`config.mk`:
```
export PLATFORM = ihp-sg13g2
export DESIGN_NAME = commit_unit_tpu_flat
export DESIGN_NICKNAME = d
export VERILOG_FILES = /design/src/rtl/commit_unit_tpu_if.sv /design/src/rtl/commit_unit_tpu.sv /design/src/flat_wrapper.sv
export SDC_FILE = /design/constraint.sdc
export NUM_CORES = 1
export LEC_CHECK = 0
export BUFFER_PORTS_ARGS = -buffer_cell sg13g2_buf_4
export CAP_MARGIN = 10
export CORE_UTILIZATION = 50
export DETAILED_ROUTE_END_ITERATION = 8
export PLACE_DENSITY = 0.71
export SETUP_SLACK_MARGIN = 0.1
export SKIP_CTS_REPAIR_TIMING = 1
export SYNTH_ARGS = -nofsm -noshare
export SYNTH_HDL_FRONTEND = slang
export SYNTH_SLANG_ARGS = --single-unit
```
`constraint.sdc`:
```
create_clock -name clock -period 1.8 [get_ports clock]
set_input_delay 0.18 -clock clock [delete_from_list [all_inputs] [get_ports clock]]
set_output_delay 0.18 -clock clock [all_outputs]
set_load 0.005 [all_outputs]
```
`src/rtl/commit_unit_tpu_if.sv`:
```
// Bus between the commit unit and the issue/execution side: issue requests,
// two completion lanes, and commit/occupancy status back to the hazard stage.
interface commit_unit_tpu_if #(
  parameter int unsigned WIDTH_BUFF = 4
);
  logic                  I_Req_Issue;
  logic [WIDTH_BUFF-1:0] I_Issue_No;
  logic                  I_Done_A;
  logic [WIDTH_BUFF-1:0] I_Done_No_A;
  logic                  I_Done_B;
  logic [WIDTH_BUFF-1:0] I_Done_No_B;
  logic                  O_Req_Commit;
  logic [WIDTH_BUFF-1:0] O_Commit_No;
  logic                  O_Full;
  logic                  O_Empty;
  logic [WIDTH_BUFF:0]   O_Num;
  logic                  O_Err;

  // Issue/execution side drives requests and completions.
  modport master (
    output I_Req_Issue, I_Issue_No, I_Done_A, I_Done_No_A, I_Done_B, I_Done_No_B,
    input  O_Req_Commit, O_Commit_No, O_Full, O_Empty, O_Num, O_Err
  );

  // Commit unit side.
  modport slave (
    input  I_Req_Issue, I_Issue_No, I_Done_A, I_Done_No_A, I_Done_B, I_Done_No_B,
    output O_Req_Commit, O_Commit_No, O_Full, O_Empty, O_Num, O_Err
  );
endinterface

```
`src/rtl/commit_unit_tpu.sv`:
```
// In-order commit stage: tracks issued entries by issue number, accepts
// out-of-order completions from two lanes and retires the head entry once it
// is done, at most one per cycle. Protocol violations raise a sticky error.
module commit_unit_tpu #(
  parameter int unsigned DEPTH_BUFF = 16,
  parameter int unsigned WIDTH_BUFF = $clog2(DEPTH_BUFF)
) (
  input  logic              clock,
  input  logic              reset,
  commit_unit_tpu_if.slave  bus
);

  logic [DEPTH_BUFF-1:0] v_q, v_d;
  logic [DEPTH_BUFF-1:0] d_q, d_d;
  logic [WIDTH_BUFF-1:0] h_q, h_d;
  logic [WIDTH_BUFF:0]   n_q, n_d;
  logic [WIDTH_BUFF-1:0] commit_no_q, commit_no_d;
  logic                  commit_q;
  logic                  full_q;
  logic                  empty_q;
  logic                  err_q, err_d;

  logic commit_fire;
  logic issue_ok, issue_err;
  logic done_a_ok, done_a_err;
  logic done_b_ok, done_b_err;

  // Decisions are taken on registered state only, so an entry issued this
  // cycle is not yet valid for completion, and an issue to the committing head
  // still sees it valid.
  always_comb begin
    commit_fire = v_q[h_q] & d_q[h_q];
    issue_ok    = bus.I_Req_Issue & ~v_q[bus.I_Issue_No];
    issue_err   = bus.I_Req_Issue &  v_q[bus.I_Issue_No];
    done_a_ok   = bus.I_Done_A    &  v_q[bus.I_Done_No_A];
    done_a_err  = bus.I_Done_A    & ~v_q[bus.I_Done_No_A];
    done_b_ok   = bus.I_Done_B    &  v_q[bus.I_Done_No_B];
    done_b_err  = bus.I_Done_B    & ~v_q[bus.I_Done_No_B];
  end

  // Next-state for entry bits, head, count, commit number and error.
  always_comb begin
    v_d         = v_q;
    d_d         = d_q;
    h_d         = h_q;
    commit_no_d = commit_no_q;
    err_d       = err_q | issue_err | done_a_err | done_b_err;

    if (done_a_ok) d_d[bus.I_Done_No_A] = 1'b1;
    if (done_b_ok) d_d[bus.I_Done_No_B] = 1'b1;
    if (issue_ok) begin
      v_d[bus.I_Issue_No] = 1'b1;
      d_d[bus.I_Issue_No] = 1'b0;
    end
    // Commit clear goes last so a late duplicate completion cannot revive it.
    if (commit_fire) begin
      v_d[h_q]    = 1'b0;
      d_d[h_q]    = 1'b0;
      h_d         = h_q + 1'b1;
      commit_no_d = h_q;
    end

    unique case ({issue_ok, commit_fire})
      2'b10:   n_d = n_q + 1'b1;
      2'b01:   n_d = n_q - 1'b1;
      default: n_d = n_q;
    endcase
  end

  // State and registered outputs; reset discards all in-flight entries.
  always_ff @(posedge clock or negedge reset) begin
    if (!reset) begin
      v_q         <= '0;
      d_q         <= '0;
      h_q         <= '0;
      n_q         <= '0;
      commit_q    <= 1'b0;
      commit_no_q <= '0;
      full_q      <= 1'b0;
      empty_q     <= 1'b1;
      err_q       <= 1'b0;
    end else begin
      v_q         <= v_d;
      d_q         <= d_d;
      h_q         <= h_d;
      n_q         <= n_d;
      commit_q    <= commit_fire;
      commit_no_q <= commit_no_d;
      full_q      <= (n_d == (WIDTH_BUFF + 1)'(DEPTH_BUFF));
      empty_q     <= (n_d == '0);
      err_q       <= err_d;
    end
  end

  assign bus.O_Req_Commit = commit_q;
  assign bus.O_Commit_No  = commit_no_q;
  assign bus.O_Full       = full_q;
  assign bus.O_Empty      = empty_q;
  assign bus.O_Num        = n_q;
  assign bus.O_Err        = err_q;

endmodule

```
`src/flat_wrapper.sv`:
```
// flat-port wrapper written by rule: the top's interface ports become plain ports
module commit_unit_tpu_flat 
#(
  parameter int unsigned DEPTH_BUFF = 16,
  parameter int unsigned WIDTH_BUFF = $clog2(DEPTH_BUFF)
)
  (clock, reset, bus_I_Req_Issue, bus_I_Issue_No, bus_I_Done_A, bus_I_Done_No_A, bus_I_Done_B, bus_I_Done_No_B, bus_O_Req_Commit, bus_O_Commit_No, bus_O_Full, bus_O_Empty, bus_O_Num, bus_O_Err);
  commit_unit_tpu_if #(.WIDTH_BUFF(WIDTH_BUFF)) bus_i ();
  input  logic clock;
  input  logic reset;
  input wire logic [$bits(bus_i.I_Req_Issue)-1:0] bus_I_Req_Issue;
  input wire logic [$bits(bus_i.I_Issue_No)-1:0] bus_I_Issue_No;
  input wire logic [$bits(bus_i.I_Done_A)-1:0] bus_I_Done_A;
  input wire logic [$bits(bus_i.I_Done_No_A)-1:0] bus_I_Done_No_A;
  input wire logic [$bits(bus_i.I_Done_B)-1:0] bus_I_Done_B;
  input wire logic [$bits(bus_i.I_Done_No_B)-1:0] bus_I_Done_No_B;
  output wire logic [$bits(bus_i.O_Req_Commit)-1:0] bus_O_Req_Commit;
  output wire logic [$bits(bus_i.O_Commit_No)-1:0] bus_O_Commit_No;
  output wire logic [$bits(bus_i.O_Full)-1:0] bus_O_Full;
  output wire logic [$bits(bus_i.O_Empty)-1:0] bus_O_Empty;
  output wire logic [$bits(bus_i.O_Num)-1:0] bus_O_Num;
  output wire logic [$bits(bus_i.O_Err)-1:0] bus_O_Err;
  assign bus_i.I_Req_Issue = bus_I_Req_Issue;
  assign bus_i.I_Issue_No = bus_I_Issue_No;
  assign bus_i.I_Done_A = bus_I_Done_A;
  assign bus_i.I_Done_No_A = bus_I_Done_No_A;
  assign bus_i.I_Done_B = bus_I_Done_B;
  assign bus_i.I_Done_No_B = bus_I_Done_No_B;
  assign bus_O_Req_Commit = bus_i.O_Req_Commit;
  assign bus_O_Commit_No = bus_i.O_Commit_No;
  assign bus_O_Full = bus_i.O_Full;
  assign bus_O_Empty = bus_i.O_Empty;
  assign bus_O_Num = bus_i.O_Num;
  assign bus_O_Err = bus_i.O_Err;
  commit_unit_tpu #(.DEPTH_BUFF(DEPTH_BUFF), .WIDTH_BUFF(WIDTH_BUFF)) u_core (.clock(clock), .reset(reset), .bus(bus_i));
endmodule
```
`ihp-sg13g2_excerpts/config.mk`:
```
# From ihp-sg13g2/config.mk (excerpt)
# A value set with ?= is a default, which the design's own settings replace.
export DONT_USE_CELLS += \
sg13g2_lgcp_1 \
sg13g2_sighold \
sg13g2_slgcp_1 \
sg13g2_dfrbp_2
export MIN_ROUTING_LAYER    ?= Metal2
export MAX_ROUTING_LAYER    ?= Metal5
```
`ihp-sg13g2_excerpts/tech.lef`:
```
# From ihp-sg13g2/lef/sg13g2_tech.lef (excerpt)
LAYER Metal2
  TYPE ROUTING ;
  DIRECTION VERTICAL ;
  PITCH 0.48 ;
  WIDTH 0.20 ;
END Metal2
LAYER Metal3
  TYPE ROUTING ;
  DIRECTION HORIZONTAL ;
  PITCH 0.42 ;
  WIDTH 0.20 ;
END Metal3
LAYER Metal4
  TYPE ROUTING ;
  DIRECTION VERTICAL ;
  PITCH 0.48 ;
  WIDTH 0.20 ;
END Metal4
LAYER Metal5
  TYPE ROUTING ;
  DIRECTION HORIZONTAL ;
  PITCH 0.42 ;
  WIDTH 0.20 ;
END Metal5
# From ihp-sg13g2/lef/sg13g2_stdcell.lef (excerpt)
SITE CoreSite
  CLASS CORE ;
  SIZE 0.48 BY 3.78 ;
END CoreSite
```
`ihp-sg13g2_excerpts/setRC.tcl`:
```
# From ihp-sg13g2/setRC.tcl (excerpt)
# Resistance in kohm and capacitance in pF, per um of wire. Final timing uses extracted values instead.
set_layer_rc -layer Metal2 -resistance 2.53519E-03 -capacitance 1.69121E-04
set_layer_rc -layer Metal3 -resistance 1.54329E-03 -capacitance 1.82832E-04
set_layer_rc -layer Metal4 -resistance 6.31424E-04 -capacitance 1.66454E-04
set_layer_rc -layer Metal5 -resistance 6.84051E-04 -capacitance 8.57431E-05
set_wire_rc -signal -resistance 2.07259E-03 -capacitance 1.73072E-04
set_wire_rc -clock -resistance 2.48603E-03 -capacitance 1.44812E-04
```
`ihp-sg13g2_excerpts/cells.lib`:
```
/* An excerpt, not the whole library; the values are those that the flow read. It holds, for a
   selection of cell families, the type with the most total area after synthesis of run 1. Some
   cells of the worst setup path after synthesis of run 1 are included. Delay tables are given for
   some arcs of that path, cut to the rows and columns near its slews and loads. Of an arc's
   conditions, only those that set its delay on the path are kept. Everything else is left out. */
/* ihp-sg13g2/lib/sg13g2_stdcell_typ_1p20V_25C.lib */
library (sg13g2_stdcell_typ_1p20V_25C) {
  delay_model : table_lookup;
  capacitive_load_unit (1,pf);
  leakage_power_unit : "1pW";
  time_unit : "1ns";
  voltage_unit : "1V";
  nom_temperature : 25;
  nom_voltage : 1.2;
  operating_conditions (sg13g2_stdcell_typ_1p20V_25C) {
    process : 1;
    temperature : 25;
    voltage : 1.2;
  }
  lu_table_template (TIMING_DELAY_7x7ds1) {
    variable_1 : input_net_transition;
    variable_2 : total_output_net_capacitance;
  }
  cell (sg13g2_a221oi_1) {
    area : 14.5152;
    cell_leakage_power : 157.856;
    pin (Y) {
      direction : "output";
      function : "!((A1*A2)+(B1*B2)+C1)";
      max_capacitance : 0.3;
    }
    pin (A1) {
      direction : "input";
      capacitance : 0.00296655;
      rise_capacitance : 0.00294125;
      fall_capacitance : 0.00299185;
    }
    pin (A2) {
      direction : "input";
      capacitance : 0.00300247;
      rise_capacitance : 0.00305076;
      fall_capacitance : 0.00295419;
    }
    pin (B1) {
      direction : "input";
      capacitance : 0.00292453;
      rise_capacitance : 0.00291621;
      fall_capacitance : 0.00293285;
    }
    pin (B2) {
      direction : "input";
      capacitance : 0.00302059;
      rise_capacitance : 0.00308525;
      fall_capacitance : 0.00295594;
    }
    pin (C1) {
      direction : "input";
      capacitance : 0.0028559;
      rise_capacitance : 0.00293337;
      fall_capacitance : 0.00277843;
    }
  }
  cell (sg13g2_a22oi_1) {
    area : 10.8486;
    pin (Y) {
      direction : "output";
      function : "!((A1*A2)+(B1*B2))";
      max_capacitance : 0.3;
      timing () {
        related_pin : "B1";
        timing_sense : negative_unate;
        timing_type : combinational;
        when : "(A1 * !A2)";
        cell_fall (TIMING_DELAY_7x7ds1) {
          index_1 ("0.0186, 0.0966");
          index_2 ("0.001, 0.0234");
          values ( \
            "0.0392895, 0.132523", \
            "0.0650739, 0.169775" \
          );
        }
      }
      timing () {
        related_pin : "B2";
        timing_sense : negative_unate;
        timing_type : combinational;
        when : "(A1 * !A2)";
        cell_rise (TIMING_DELAY_7x7ds1) {
          index_1 ("0.0186, 0.0966");
          index_2 ("0.001, 0.0234, 0.039");
          values ( \
            "0.0488768, 0.181292, 0.271338", \
            "0.0767183, 0.216653, 0.307048" \
          );
        }
      }
    }
    pin (A1) {
      direction : "input";
      capacitance : 0.00310361;
      rise_capacitance : 0.00308057;
      fall_capacitance : 0.00312665;
    }
    pin (A2) {
      direction : "input";
      capacitance : 0.00309569;
      rise_capacitance : 0.00314706;
      fall_capacitance : 0.00304433;
    }
    pin (B1) {
      direction : "input";
      capacitance : 0.00303787;
      rise_capacitance : 0.00317505;
      fall_capacitance : 0.0029007;
    }
    pin (B2) {
      direction : "input";
      capacitance : 0.00301539;
      rise_capacitance : 0.00307879;
      fall_capacitance : 0.002952;
    }
  }
  cell (sg13g2_buf_8) {
    area : 23.5872;
    pin (X) {
      direction : "output";
      function : "A";
      max_capacitance : 2.4;
      timing () {
        related_pin : "A";
        timing_sense : positive_unate;
        timing_type : combinational;
        cell_fall (TIMING_DELAY_7x7ds1) {
          index_1 ("0.0186, 0.0966");
          index_2 ("0.001, 0.1872");
          values ( \
            "0.0630408, 0.128584", \
            "0.100198, 0.166951" \
          );
        }
      }
    }
    pin (A) {
      direction : "input";
      capacitance : 0.00856578;
      rise_capacitance : 0.00870885;
      fall_capacitance : 0.00842272;
    }
  }
  cell (sg13g2_dfrbpq_1) {
    area : 48.9888;
    cell_leakage_power : 510.516;
    pin (Q) {
      direction : "output";
      function : "IQ";
      max_capacitance : 0.3;
      timing () {
        related_pin : "CLK";
        timing_sense : non_unate;
        timing_type : rising_edge;
        cell_fall (TIMING_DELAY_7x7ds1) {
          index_1 ("0.0186, 0.0966");
          index_2 ("0.001, 0.0234");
          values ( \
            "0.154285, 0.209118", \
            "0.191894, 0.246853" \
          );
        }
      }
    }
    pin (CLK) {
      direction : "input";
      capacitance : 0.00276968;
      rise_capacitance : 0.00296935;
      fall_capacitance : 0.00253673;
    }
    pin (D) {
      direction : "input";
      capacitance : 0.00141962;
      rise_capacitance : 0.00140953;
      fall_capacitance : 0.00142972;
    }
    pin (RESET_B) {
      direction : "input";
      capacitance : 0.00508666;
      rise_capacitance : 0.00509659;
      fall_capacitance : 0.00507838;
    }
    ff (IQ,IQN) {
      clear : "RESET_B'";
      clocked_on : "CLK";
      next_state : "D";
    }
  }
  cell (sg13g2_mux4_1) {
    area : 38.1024;
    cell_leakage_power : 464.975;
    pin (X) {
      direction : "output";
      function : "(A0*(!S0*!S1))+(A1*(S0*!S1))+(A2*(!S0*S1))+(A3*(S0*S1))";
      max_capacitance : 0.3;
      timing () {
        related_pin : "S0";
        timing_sense : negative_unate;
        timing_type : combinational;
        when : "(A2 * !A3 * S1)";
        cell_rise (TIMING_DELAY_7x7ds1) {
          index_1 ("0.0186, 0.0966, 0.174");
          index_2 ("0.001, 0.0234, 0.039");
          values ( \
            "0.175779, 0.256402, 0.301511", \
            "0.21308, 0.294029, 0.338883", \
            "0.238237, 0.318773, 0.363891" \
          );
        }
      }
    }
    pin (A0) {
      direction : "input";
      capacitance : 0.0027824;
      rise_capacitance : 0.00282588;
      fall_capacitance : 0.00273892;
    }
    pin (A1) {
      direction : "input";
      capacitance : 0.00275974;
      rise_capacitance : 0.00280055;
      fall_capacitance : 0.00271894;
    }
    pin (A2) {
      direction : "input";
      capacitance : 0.00278105;
      rise_capacitance : 0.0028228;
      fall_capacitance : 0.0027393;
    }
    pin (A3) {
      direction : "input";
      capacitance : 0.00284281;
      rise_capacitance : 0.00288339;
      fall_capacitance : 0.00280222;
    }
    pin (S0) {
      direction : "input";
      capacitance : 0.00824878;
      rise_capacitance : 0.00983066;
      fall_capacitance : 0.0066669;
    }
    pin (S1) {
      direction : "input";
      capacitance : 0.00501805;
      rise_capacitance : 0.0050733;
      fall_capacitance : 0.0049628;
    }
  }
  cell (sg13g2_nand3_1) {
    area : 9.072;
    pin (Y) {
      direction : "output";
      function : "!(A*B*C)";
      max_capacitance : 0.3;
      timing () {
        related_pin : "C";
        timing_sense : negative_unate;
        timing_type : combinational;
        cell_fall (TIMING_DELAY_7x7ds1) {
          index_1 ("0.0186, 0.0966, 0.174");
          index_2 ("0.0234, 0.039, 0.0648");
          values ( \
            "0.192513, 0.285443, 0.439264", \
            "0.223763, 0.317191, 0.471129", \
            "0.250183, 0.344842, 0.499122" \
          );
        }
      }
    }
    pin (A) {
      direction : "input";
      capacitance : 0.00287977;
      rise_capacitance : 0.00291574;
      fall_capacitance : 0.0028438;
    }
    pin (B) {
      direction : "input";
      capacitance : 0.00300949;
      rise_capacitance : 0.00311491;
      fall_capacitance : 0.00290407;
    }
    pin (C) {
      direction : "input";
      capacitance : 0.00297917;
      rise_capacitance : 0.00310025;
      fall_capacitance : 0.00285809;
    }
  }
  cell (sg13g2_nor2_1) {
    area : 7.2576;
    cell_leakage_power : 82.9235;
    pin (Y) {
      direction : "output";
      function : "!(A+B)";
      max_capacitance : 0.3;
      timing () {
        related_pin : "B";
        timing_sense : negative_unate;
        timing_type : combinational;
        cell_rise (TIMING_DELAY_7x7ds1) {
          index_1 ("0.174, 0.3294");
          index_2 ("0.001, 0.0234");
          values ( \
            "0.0706742, 0.236449", \
            "0.0875366, 0.294866" \
          );
        }
      }
    }
    pin (A) {
      direction : "input";
      capacitance : 0.00304068;
      rise_capacitance : 0.00301218;
      fall_capacitance : 0.00306918;
    }
    pin (B) {
      direction : "input";
      capacitance : 0.00291906;
      rise_capacitance : 0.00299277;
      fall_capacitance : 0.00284534;
    }
  }
}
```
== Word-level counts from Yosys, hierarchy flattened ==
Cells that the tools add are included.
W data, S select, Z words.
Word-level totals
  bits in registers: 49
  word-level logic and storage cells: 74
Operators by class
  add/subtract/negate cells: 3
  order comparisons: 8
  equality and inequality tests: 3
  multiplexer cells: 25
  bitwise operators: 21
  reductions and logical operators: 5
Operator list (count)
  $mux W16: 6
  $and A16 B16 Y16: 3
  $or A16 B16 Y16: 3
  $not A16 Y16: 2
  $bmux W1 S4: 5
  $lt A4 B5 Y1 const B: 4
  $demux W1 S4: 4
  $ge A4 B1 Y1 const B: 4
  $pmux W5 S2: 1
  $mux W1: 9
  $and A1 B1 Y1: 7
  $add A5 B1 Y5 const B: 1
  $eq A5 B5 Y1 const B: 1
  $logic_not A5 Y1: 1
  $sub A5 B1 Y5 const B: 1
  $add A4 B1 Y4 const B: 1
  $logic_and A1 B1 Y1: 4
  $not A1 Y1: 3
  $or A1 B1 Y1: 3
  $eq A2 B1 Y1 const B: 1
  $eq A2 B2 Y1 const B: 1

== Logic depth before layout (Yosys ltp) ==
Gate-level depths: netlist of run 1.
  word-level depth: 12
  mapped depth: 10
  mapped depth without buffers: 7

== Worst setup path before layout of run 1 ==
No wires, ideal clock.
  kind: register to register
  from: register u_core.h_q[1]
  to: register u_core.d_q[7]
  library setup time: 0.145 ns
  data arrival time: 1.195 ns
  data required time: 1.655 ns
  setup slack: 0.461 ns
  stages on the path, launching flop included: 10
  path buffers: 3
  path through: dfrbpq_1 -> buf_16 -> buf_8 -> mux4_1 -> a22oi_1 -> a22oi_1 -> buf_8 -> nand3_1 -> nor2_1 -> a221oi_1
Between the ends
  word-level cells in the longest chain between the ends: 7
  elaborated cells on any way between the ends: 13
RTL lines
  start: declaration: line commit_unit_tpu.sv:15  | logic [WIDTH_BUFF-1:0] h_q, h_d;
  start signal: assignment: line commit_unit_tpu.sv:75  | h_q <= '0;
  start signal: assignment: line commit_unit_tpu.sv:85  | h_q <= h_d;
  $lt A4 B5 Y1 (implied by the code) / $ge A4 B1 Y1 (equally long branches): line commit_unit_tpu.sv:58  | d_d[h_q] = 1'b0;
  $logic_and A1 B1 Y1 (implied by the code): line commit_unit_tpu.sv:58
  $mux W1 (implied by the code): line commit_unit_tpu.sv:58
  $demux W1 S4: line commit_unit_tpu.sv:58
  $not A16 Y16 (no source line)
  $and A16 B16 Y16 (no source line)
  $mux W16 *: line commit_unit_tpu.sv:56  | if (commit_fire) begin
  named net u_core.d_d[7]: line commit_unit_tpu.sv:14  | logic [DEPTH_BUFF-1:0] d_q, d_d;
  end signal: assignment: line commit_unit_tpu.sv:74  | d_q <= '0;
  end signal: assignment: line commit_unit_tpu.sv:84  | d_q <= d_d;
  end: declaration: line commit_unit_tpu.sv:14
The timed path passes the listed nets; every way through them passes the cells marked *. The select of a mux whose other input is x is not followed.
A chain may end at the register's enable or synchronous reset.

== Final worst setup path of run 1 ==
  from: register u_core.h_q[1]
  to: register u_core.full_q, in the netlist u_core.bus.O_Full
Between the ends
  word-level cells in the longest chain between the ends: 6
  elaborated cells on any way between the ends: 9
RTL lines
  $bmux W1 S4: line commit_unit_tpu.sv:32  | commit_fire = v_q[h_q] & d_q[h_q];
  $mux W1 (implied by the code): line commit_unit_tpu.sv:32
  $and A1 B1 Y1 *: line commit_unit_tpu.sv:32
  $eq A2 B1 Y1 / $eq A2 B2 Y1 (equally long branches): line commit_unit_tpu.sv:63  | unique case ({issue_ok, commit_fire})
  $pmux W5 S2 *: line commit_unit_tpu.sv:63
  $eq A5 B5 Y1 *: line commit_unit_tpu.sv:89  | full_q <= (n_d == (WIDTH_BUFF + 1)'(DEPTH_BUFF));
  end signal: assignment: line commit_unit_tpu.sv:89
  end: declaration: line commit_unit_tpu.sv:19  | logic full_q;
Every way passes the cells marked *; elsewhere a longest branch is shown, timed or not. The select of a mux whose other input is x is not followed.

== The excerpt's cells in the synthesized netlist of run 1 ==
Cells by type
  dfrbpq_1: count 49, area 2400.5 um2
  mux4_1: count 18, area 685.8 um2
  nor2_1: count 42, area 304.8 um2
  a221oi_1: count 14, area 203.2 um2
  nand3_1: count 11, area 99.8 um2
  a22oi_1: count 7, area 75.9 um2
  buf_8: count 3, area 70.8 um2
  types not in the excerpt (27): count 174, area 1803.5 um2
  all cells: count 318, area 5644.3 um2

== Slew, load and delay along the worst setup path after synthesis of run 1 ==
No wires, ideal clock.
Launch
  kind: register to register
  launch clock arrival: 0.0000 ns
Arc by arc
  dfrbpq_1: pins CLK->Q, transitions rise->fall, slew at the input 0.0000 ns, fanout 1, load capacitance 0.0168 pF, arc delay 0.1839 ns
  buf_16: pins A->X, transitions fall->fall, slew at the input 0.0597 ns, fanout 8, load capacitance 0.0551 pF, arc delay 0.0924 ns
  buf_8: pins A->X, transitions fall->fall, slew at the input 0.0275 ns, fanout 10, load capacitance 0.0359 pF, arc delay 0.0796 ns
  mux4_1: pins S0->X, transitions fall->rise, slew at the input 0.0292 ns, fanout 1, load capacitance 0.0032 pF, arc delay 0.1887 ns
  a22oi_1: pins B1->Y, transitions rise->fall, slew at the input 0.0360 ns, fanout 1, load capacitance 0.0030 pF, arc delay 0.0534 ns
  a22oi_1: pins B2->Y, transitions fall->rise, slew at the input 0.0563 ns, fanout 1, load capacitance 0.0087 pF, arc delay 0.1092 ns
  buf_8: pins A->X, transitions rise->rise, slew at the input 0.1158 ns, fanout 10, load capacitance 0.0374 pF, arc delay 0.1144 ns
  nand3_1: pins C->Y, transitions rise->fall, slew at the input 0.0361 ns, fanout 6, load capacitance 0.0245 pF, arc delay 0.2059 ns
  nor2_1: pins B->Y, transitions fall->rise, slew at the input 0.2218 ns, fanout 2, load capacitance 0.0060 pF, arc delay 0.1153 ns
  a221oi_1: pins C1->Y, transitions rise->fall, slew at the input 0.0999 ns, fanout 1, load capacitance 0.0014 pF, arc delay 0.0522 ns
End of the path
  data arrival time: 1.1948 ns
  data required time: 1.6554 ns
  setup slack: 0.4606 ns

==> impl_metrics.json, run 1 <==
{
  "grt_max_degree": 9,
  "path_common_cell": "a22oi_1",
  "powerDensity_mw_per_mm2": 751.9,
  "p_sw_mw": 1.410,
  "synth_area_leaders": "dfrbpq_1, mux4_1, nor2_1, mux2_1, a221oi_1",
  "routed_wl_um": 12040,
  "critPathMaxStageDelay_ns": 0.24,
  "start_util_pct": 52.37,
  "max_slew_margin_pct": 84.63,
  "synth_top_area_share_pct": 42.53,
  "std_cell_rows": 27,
  "worstPathArrival_ns": 1.73,
  "syn_avg_cell_area_um2": 17.75,
  "placed_cells": 363,
  "finalSetupViolCount": 0,
  "drt_iter0_drc": 257,
  "die_area_mm2": 0.01995,
  "port_buffers": 29,
  "fin_nets": 393,
  "fp.dieH_um": 141.3,
  "yosys_warnings": 1,
  "dr.pass1.iters": 5,
  "syn_area_mm2": 0.005645,
  "worstMarginPinSlew_ns": 0.3853,
  "synthXorXnorAreaFrac_pct": 2.572,
  "synth.largest_area_cell": "dfrbpq_1",
  "avgRoutedWirePerCell_um": 31.60,
  "place_congestion": 0.5193,
  "grt_usage_pct": 8.525,
  "clk_pin_slew_ns": 0.06,
  "regArea_mm2": 0.002402,
  "drc": 0,
  "cts-root-buf": "buf_4",
  "final_common_cell": "dfrbpq_1",
  "pwr-share-seq_pct": 53.9,
  "grt_pass1_vias": 2662,
  "final_cell_mix": "dfrbpq_1, nor2_1, buf_4",
  "multi_input_area_mm2": 0.002956,
  "synth-simple-area-share_pct": 23.14,
  "status": "finished clean",
  "clock.fmax_mhz": 622.8,
  "clock_power_share_pct": 9.6,
  "skew_ns": 0.01278,
  "synthMuxAreaShare_pct": 16.65,
  "min_period_ns": 1.606,
  "synth_comb_area_leader": "simple AND/OR/NAND/NOR gates",
  "tritoncts": "built",
  "htreeDepth": 3,
  "dp_hpwl_um": 9566,
  "syn_inst": 318,
  "maxCapViolCount": 0,
  "grt_pass1_wl_um": 18570,
  "area_growth_pct": 11.38,
  "clkSinkCount": 49,
  "vdd_drop_max_mv": 5.512,
  "clockBufferDepth": 2,
  "drv_slew": 0,
  "required_ns": 1.92,
  "grt_overflow": 0,
  "drive_gt1_share_pct": 12.60,
  "antenna_found_initial": 0,
  "ys_seq_area_share_pct": 42.53,
  "hold_viol_final": 0,
  "p_sw_share_pct": 29.84,
  "syn-num-nets": 335,
  "critPathKind": "reg2reg",
  "synth_seq_cells": 49,
  "die_w_um": 141.3,
  "crit_slowest_cell": "dfrbpq_2",
  "r2r_slack_ns": 0.19,
  "timing.rr.start": "u_core.h_q[1]",
  "crit_fanout": 6,
  "start_kind": "register",
  "ios": 30,
  "reg2reg_depth": 8,
  "drv_fanout": 0,
  "nWellTaps": 0,
  "netlist-cell-type-count": 34,
  "r2r-end": "u_core.bus.O_Full",
  "core_area_mm2": 0.01078,
  "hold_path.class": "in2async",
  "via_per_inst": 7.202,
  "rsz0062_at_grt": "false",
  "postRouteAntennaNets": 0,
  "clock_latency_ns": 0.24,
  "fin_crit_sh_pct": 89.21,
  "antenna_cells": 0,
  "crit_chain": "buf_4 -> mux4_1 -> a22oi_1 -> a22oi_1 -> buf_1 -> xnor2_1 -> o21ai_1 -> a21o_1",
  "final.setup.tns_ns": 0,
  "internal_power_mw": 3.317,
  "cellLeakagePower_nw": 312.3,
  "num_vias": 2744,
  "end_kind": "register",
  "fillCellCount": 585,
  "final_cell_count_no_fill": 381,
  "share_comb_of_total_power_pct": 36.5,
  "synth_compound_area_share_pct": 9.993,
  "cts_made_buffers": 9
}
cells in the mapped netlist (all sizes together):
library cell,instances
mux4,18
a221oi,14
nand2b,9
xor2,3
a21oi,22
nand3,11
nor2,44
and2,17
nand3b,2
o21ai,6
mux2,14
nor3,18
inv,12
a21o,2
buf,16
and3,3
nor4,6
xnor2,7
nand4,4
or2,2
nand2,15
nor2b,15
and4,1
dfrbpq,49
a22oi,7
or3,1
per-layer routing:
layer	up-vias	wire [µm]	track usage (%)	share of wire, %
Metal2	1265	5896	21.97	49
Metal5	-	3	0	0.025
Metal3	149	5298	13.03	44
Metal4	2	841	0.1632	7.0
Metal1	1328	-	-	-
power by group through the flow:
stage	registers (mW)	clock network, mW	logic, mW
2_1_floorplan	2.39	0	1.34
3_3_place_gp	2.56	0	1.65
3_5_place_dp	2.56	0	1.69
4_1_cts	2.54	0.461	1.70
5_1_grt	2.60	0.505	1.88
6_report	2.55	0.452	1.73
logic make-up after synthesis:
logic type | after synthesis
compound gates | 51
xor+xnor | 10
buf+inv | 28
flops | 49
mux | 32
simple gates | 148
critical path, delay by kind of cell, from the launching register on:
kind	cells	cell delay (ns)
muxes	1	0.24
AOI/OAI and AO/OA	4	0.54
DFF	1	0.24
buffers and inverters	2	0.31
xor gates and xnor gates	1	0.15
area by class of cell:
| type | count | area share [%] |
|---|---|---|
| Multi-Input combinational cell | 241 | 47.01 |
| Sequential cell | 49 | 38.21 |
| Timing Repair Buffer | 63 | 11.05 |
| Clock buffer | 9 | 2.078 |
| Inverter | 12 | 1.039 |
| Clock inverter | 7 | 0.6061 |
through the flow:
step	area [µm²]	total power [mW]	setup WS, ns	utilization [%]	hold WS, ns
after detailed placement	6102	4.250	0.1763	56.62	0.3124
final	6287	4.727	0.1943	58.33	0.1202
after global placement	6102	4.212	0.2493	56.62	0.3059
after floorplan	5645	3.733	0.4606	-	0.2770
after CTS	6271	4.702	0.1225	58.18	0.1113
after global routing	6287	4.985	0.1169	58.33	0.09485
registers in the layout (all words and copies together) (netlist names):
name	cells
u_core.bus.O_Commit_No	4
u_core.bus.O_Empty	1
u_core.bus.O_Err	1
u_core.bus.O_Full	1
u_core.bus.O_Num	5
u_core.bus.O_Req_Commit	1
u_core.d_q	16
u_core.h_q	4
u_core.v_q	16
how the worst max path moves through the flow:
stage	start	to	slack [ns]	cells past startpoint
floorplan	u_core.h_q[1]	u_core.d_q[7]	0.46	9
global placement	u_core.h_q[1]	u_core.bus.O_Full	0.25	8
detailed placement	u_core.h_q[1]	u_core.bus.O_Full	0.18	8
CTS	u_core.h_q[1]	u_core.bus.O_Full	0.12	8
global route	u_core.h_q[1]	u_core.bus.O_Full	0.12	8
finish	u_core.h_q[1]	u_core.bus.O_Full	0.19	8
No activity file was read; power rests on OpenSTA's default activity.
==> run 2: changes to the inputs <==
CAP_MARGIN = 5   (was 10)
CELL_PAD_IN_SITES_DETAIL_PLACEMENT = 1   (was not set)
CELL_PAD_IN_SITES_GLOBAL_PLACEMENT = 2   (was not set)
CORE_UTILIZATION = 41   (was 50)
PLACE_DENSITY = 0.82   (was 0.71)
==> run 2 against run 1 <==
Compared with the run above:
- wire length increased by 13%
- combinational power increased by 3%
- die area increased by 16%
- final cell count unchanged
- sequential power about the same
- critical path type unchanged
- register-to-register slack about the same
- clock power increased by 4%
- count of clock-buffer cells in the layout unchanged
- power increased by 1.6%
- largest cell class unchanged
- fmax decreased by 0.76%
- worst hold slack improved by 0.011 ns
- global-route usage decreased by 0.36 points
==> impl_metrics.json, run 2 (same netlist as run 1, synthesis figures left out) <==
{
  "status": "finished clean",
  "cts-root-buf": "buf_4",
  "clkSinkCount": 49,
  "grt_pass1_wl_um": 21080,
  "die_area_mm2": 0.02321,
  "std_cell_rows": 30,
  "die_w_um": 152.3,
  "required_ns": 1.93,
  "final_cell_mix": "dfrbpq_1, nor2_1, buf_4",
  "powerDensity_mw_per_mm2": 762.8,
  "post-route-util_pct": 47.61,
  "path_delay_family": "compound AO/OA/AOI/OAI gates",
  "grt_max_degree": 9,
  "hold_viol_final": 0,
  "multi_input_area_mm2": 0.002956,
  "worstMarginPinSlew_ns": 0.4542,
  "stdcell_area_mm2": 0.006298,
  "end_kind": "register",
  "start_kind": "register",
  "clk_pin_slew_ns": 0.05,
  "min_period_ns": 1.618,
  "path_buf_inv": 3,
  "drive_gt1_share_pct": 12.07,
  "num_vias": 2715,
  "critPathKind": "reg2reg",
  "crit_chain": "buf_8 -> buf_1 -> mux4_1 -> a22oi_1 -> a22oi_1 -> buf_4 -> xnor2_1 -> o21ai_1 -> a21o_1",
  "fin_nets": 393,
  "place_congestion": 0.5597,
  "clockBufferDepth": 2,
  "drv_fanout": 0,
  "antenna_cells": 0,
  "maxCapViolCount": 0,
  "drc": 0,
  "grt_usage_pct": 8.160,
  "drt_iter0_drc": 159,
  "rsz0062_at_grt": "true",
  "dp_hpwl_um": 10900,
  "final_cell_count_no_fill": 381,
  "fin_crit_sh_pct": 89.89,
  "place_area_mm2": 0.006124,
  "fillCellCount": 900,
  "tritoncts": "built",
  "drv_slew": 0,
  "crit_slowest_cell": "mux4_1",
  "clock_latency_ns": 0.25,
  "hold_path.class": "in2async",
  "area_growth_pct": 11.57,
  "vdd_drop_max_mv": 8.642,
  "core_area_mm2": 0.01323,
  "fp.dieH_um": 152.3,
  "cts_made_buffers": 9,
  "skew_ns": 0.009254,
  "cellLeakagePower_nw": 432.5,
  "final.setup.tns_ns": 0,
  "start_util_pct": 42.67,
  "ios": 30,
  "nWellTaps": 0,
  "max_slew_margin_pct": 81.89,
  "grt_overflow": 0,
  "crit_fanout": 8,
  "port_buffers": 29,
  "dr.pass1.iters": 5,
  "clock.fmax_mhz": 618.0,
  "path_common_cell": "a22oi_1",
  "regArea_mm2": 0.002400,
  "critPathMaxStageDelay_ns": 0.24,
  "postRouteAntennaNets": 0,
  "avgRoutedWirePerCell_um": 35.67,
  "timing.hold.ws_ns": 0.1312,
  "final_common_cell": "dfrbpq_1",
  "htreeDepth": 3,
  "routed_wl_um": 13590,
  "worstPathArrival_ns": 1.75,
  "placed_cells": 365,
  "grt_pass1_vias": 2906,
  "finalSetupViolCount": 0,
  "antenna_found_initial": 0,
  "via_per_inst": 7.126
}
## run 2: cell types whose count changed in the layout (fill, tap and decap cells not counted)
| cell | delta |
|---|---|
| dfrbpq_2 | -1 |
| buf_2 | -2 |
| dfrbpq_1 | +1 |
| buf_8 | +1 |
| buf_1 | +1 |
## run 2: layer usage
metal   global-route usage [%]  vias to the layer above  wire length [µm]
Metal3                   13.41                       66              6373
Metal1                       -                     1335                 -
Metal4                  0.2934                        0               530
Metal2                   19.70                     1314              6688
Metal5                       0                        -                 0
## run 2: cell type report
cell class	instances	share of cell area [%]
Clock buffer	9	2.074
Clock inverter	7	0.6050
Inverter	12	1.037
Multi-Input combinational cell	241	46.93
Sequential cell	49	38.12
Timing Repair Buffer	63	11.24
## run 2: worst paths after layout
check / to / slack (ns) / from / cells past startpoint
worst max-delay path: u_core.bus.O_Full / 0.18 / u_core.h_q[1] / 9
worst min-delay path: u_core.bus.O_Commit_No[2] / 0.13 / reset / 1
worst max register to register: u_core.bus.O_Full / 0.18 / u_core.h_q[1] / 9
worst min register to register: u_core.bus.O_Commit_No[0] / 0.32 / u_core.bus.O_Commit_No[0] / 2
max in group asynchronous: u_core.v_q[15] / 1.15 / reset / 3
min in group clock: u_core.bus.O_Err / 0.14 / bus_I_Done_A / 3
## run 2: metrics by stage
stage / power, mW / setup WS (ns)
floorplan: 3.733 / 0.4606
global placement: 4.283 / 0.2966
detailed placement: 4.324 / 0.2165
CTS: 4.791 / 0.1885
global route: 5.070 / 0.07926
finish: 4.804 / 0.1820
## run 2: where the power goes
group          internal (mW)  switching, mW
clock                  0.196          0.272
combinational          0.966          0.810
sequential              2.17          0.391
total                   3.33           1.47
==> run 3: changes to the inputs <==
CORE_UTILIZATION = 37   (was 41)
CTS_BUF_LIST = sg13g2_buf_16   (was not set)
PLACE_DENSITY = 0.78   (was 0.82)
clock period = 1.45 ns   (was 1.8 ns; I/O delays follow)
==> run 3 against run 2 <==
Compared with the run above:
- critical path depth fell by 2
- largest power group unchanged
- critical path type unchanged
- cell area rose by 12%
- first-iteration DRC count rose by 11%
- the run now ends with setup timing unresolved
- worst hold slack improved by 0.027 ns
- power rose by 51%
==> impl_metrics.json, run 3 (same netlist as run 1, synthesis figures left out) <==
{
  "antenna_found_initial": 0,
  "fin_crit_sh_pct": 107.2,
  "route.metal3.wl_um": 6163,
  "top_layer": "Metal4",
  "fin_nets": 427,
  "cts-root-buf": "buf_16",
  "wl_metal4_um": 390,
  "area_growth_pct": 24.49,
  "final_common_cell": "dfrbpq_1",
  "cellLeakagePower_nw": 503.2,
  "drc": 0,
  "grt_overflow": 0,
  "powerDensity_mw_per_mm2": 1036,
  "start_kind": "register",
  "placed_cells": 390,
  "clockBufferDepth": 2,
  "fp.dieH_um": 158.5,
  "required_ns": 1.48,
  "wl_metal2_um": 7933,
  "die_area_mm2": 0.02513,
  "antenna_cells": 0,
  "drive_gt1_share_pct": 21.69,
  "core_area_mm2": 0.01486,
  "clock.fmax_mhz": 643.5,
  "hold_viol_final": 0,
  "max_slew_margin_pct": 82.83,
  "grt_usage_pct": 7.792,
  "status": "complete, but fails checks",
  "drv_slew": 0,
  "clk_pin_slew_ns": 0.02,
  "end_kind": "register",
  "nWellTaps": 0,
  "grt_pass1_vias": 3044,
  "stdcell_area_mm2": 0.007027,
  "drt_iter0_drc": 176,
  "worstPathArrival_ns": 1.59,
  "drv_fanout": 0,
  "std_cell_rows": 32,
  "min_period_ns": 1.554,
  "maxCapViolCount": 0,
  "fillCellCount": 985,
  "grt_pass1_wl_um": 22070,
  "start_util_pct": 37.98,
  "worstMarginPinSlew_ns": 0.4305,
  "final_cell_count_no_fill": 415,
  "violations": "setup timing",
  "htreeDepth": 3,
  "place_area_mm2": 0.006354,
  "clock_latency_ns": 0.16,
  "timing.final.ws_setup_ns": -0.1039,
  "clkSinkCount": 49,
  "routed_wl_um": 14490,
  "finalSetupViolCount": 29,
  "place_congestion": 0.4843,
  "crit_fanout": 6,
  "via_per_inst": 6.877,
  "ios": 30,
  "tritoncts": "built",
  "critPathKind": "reg2reg",
  "num_vias": 2854,
  "skew_ns": 0.002488,
  "dr.pass1.iters": 4,
  "avgRoutedWirePerCell_um": 34.91,
  "postRouteAntennaNets": 0,
  "cts_made_buffers": 9,
  "vdd_drop_max_mv": 16.24,
  "dp_hpwl_um": 11330,
  "die_w_um": 158.5,
  "rsz0062_at_grt": "true",
  "grt_max_degree": 9,
  "hold_path.class": "in2async",
  "port_buffers": 29,
  "final_cell_mix": "dfrbpq_1, buf_1, buf_4",
  "power_mw": 7.278
}
==> run 3: cell type report <==
class	instances	area, µm²	share of cell area, %
Multi-Input combinational cell	241	3045	43.33
Sequential cell	49	2402	34.19
Timing Repair Buffer	97	1069	15.21
Clock buffer	9	408.2	5.809
Inverter	12	65.32	0.9295
Clock inverter	7	38.10	0.5422
==> run 3: final timing paths <==
check                      slack (ns)                 startpoint  depth (start not counted)                   endpoint
setup / recovery                -0.10              u_core.h_q[1]                          7              u_core.d_q[5]
hold / removal                   0.16                      reset                          1              u_core.h_q[3]
setup reg to reg                -0.10              u_core.h_q[1]                          7              u_core.d_q[5]
hold reg to reg                  0.31  u_core.bus.O_Commit_No[0]                          2  u_core.bus.O_Commit_No[0]
max in group asynchronous        0.83                      reset                          3             u_core.d_q[14]
min in group clock               0.20               bus_I_Done_B                          3           u_core.bus.O_Err
==> run 3: report_power, final <==
group | internal, mW | switching (mW) | total (mW)
sequential | 2.71 | 0.385 | 3.09
clock | 0.917 | 0.443 | 1.36
combinational | 1.54 | 1.28 | 2.83
==> run 3: per-stage QoR <==
stage | worst slack, ns | TNS (ns) | hold slack (ns) | util, %
5_1_grt | -0.1408 | -3.338 | 0.1426 | 47.28
6_report | -0.1039 | -1.159 | 0.1581 | 47.28
3_5_place_dp | -0.1440 | -1.680 | 0.3002 | 42.75
2_1_floorplan | 0.1106 | 0 | 0.2420 | -
4_1_cts | -0.1761 | -2.509 | 0.1507 | 45.75
3_3_place_gp | -0.1482 | -1.815 | 0.2959 | 42.75
==> run 3: per-layer routing <==
layer   track usage (%)  vias up
Metal2            20.15     1385
Metal5                0        -
Metal4           0.2496        0
Metal1                -     1405
Metal3            11.80       64
==> run 3: critical path: stages, from the launching register on <==
cell	delay (ns)
dfrbpq_2	0.19
buf_8	0.09
mux4_1	0.25
a22oi_1	0.09
a22oi_1	0.19
nand2_1	0.23
nor3_1	0.28
nor2_1	0.10
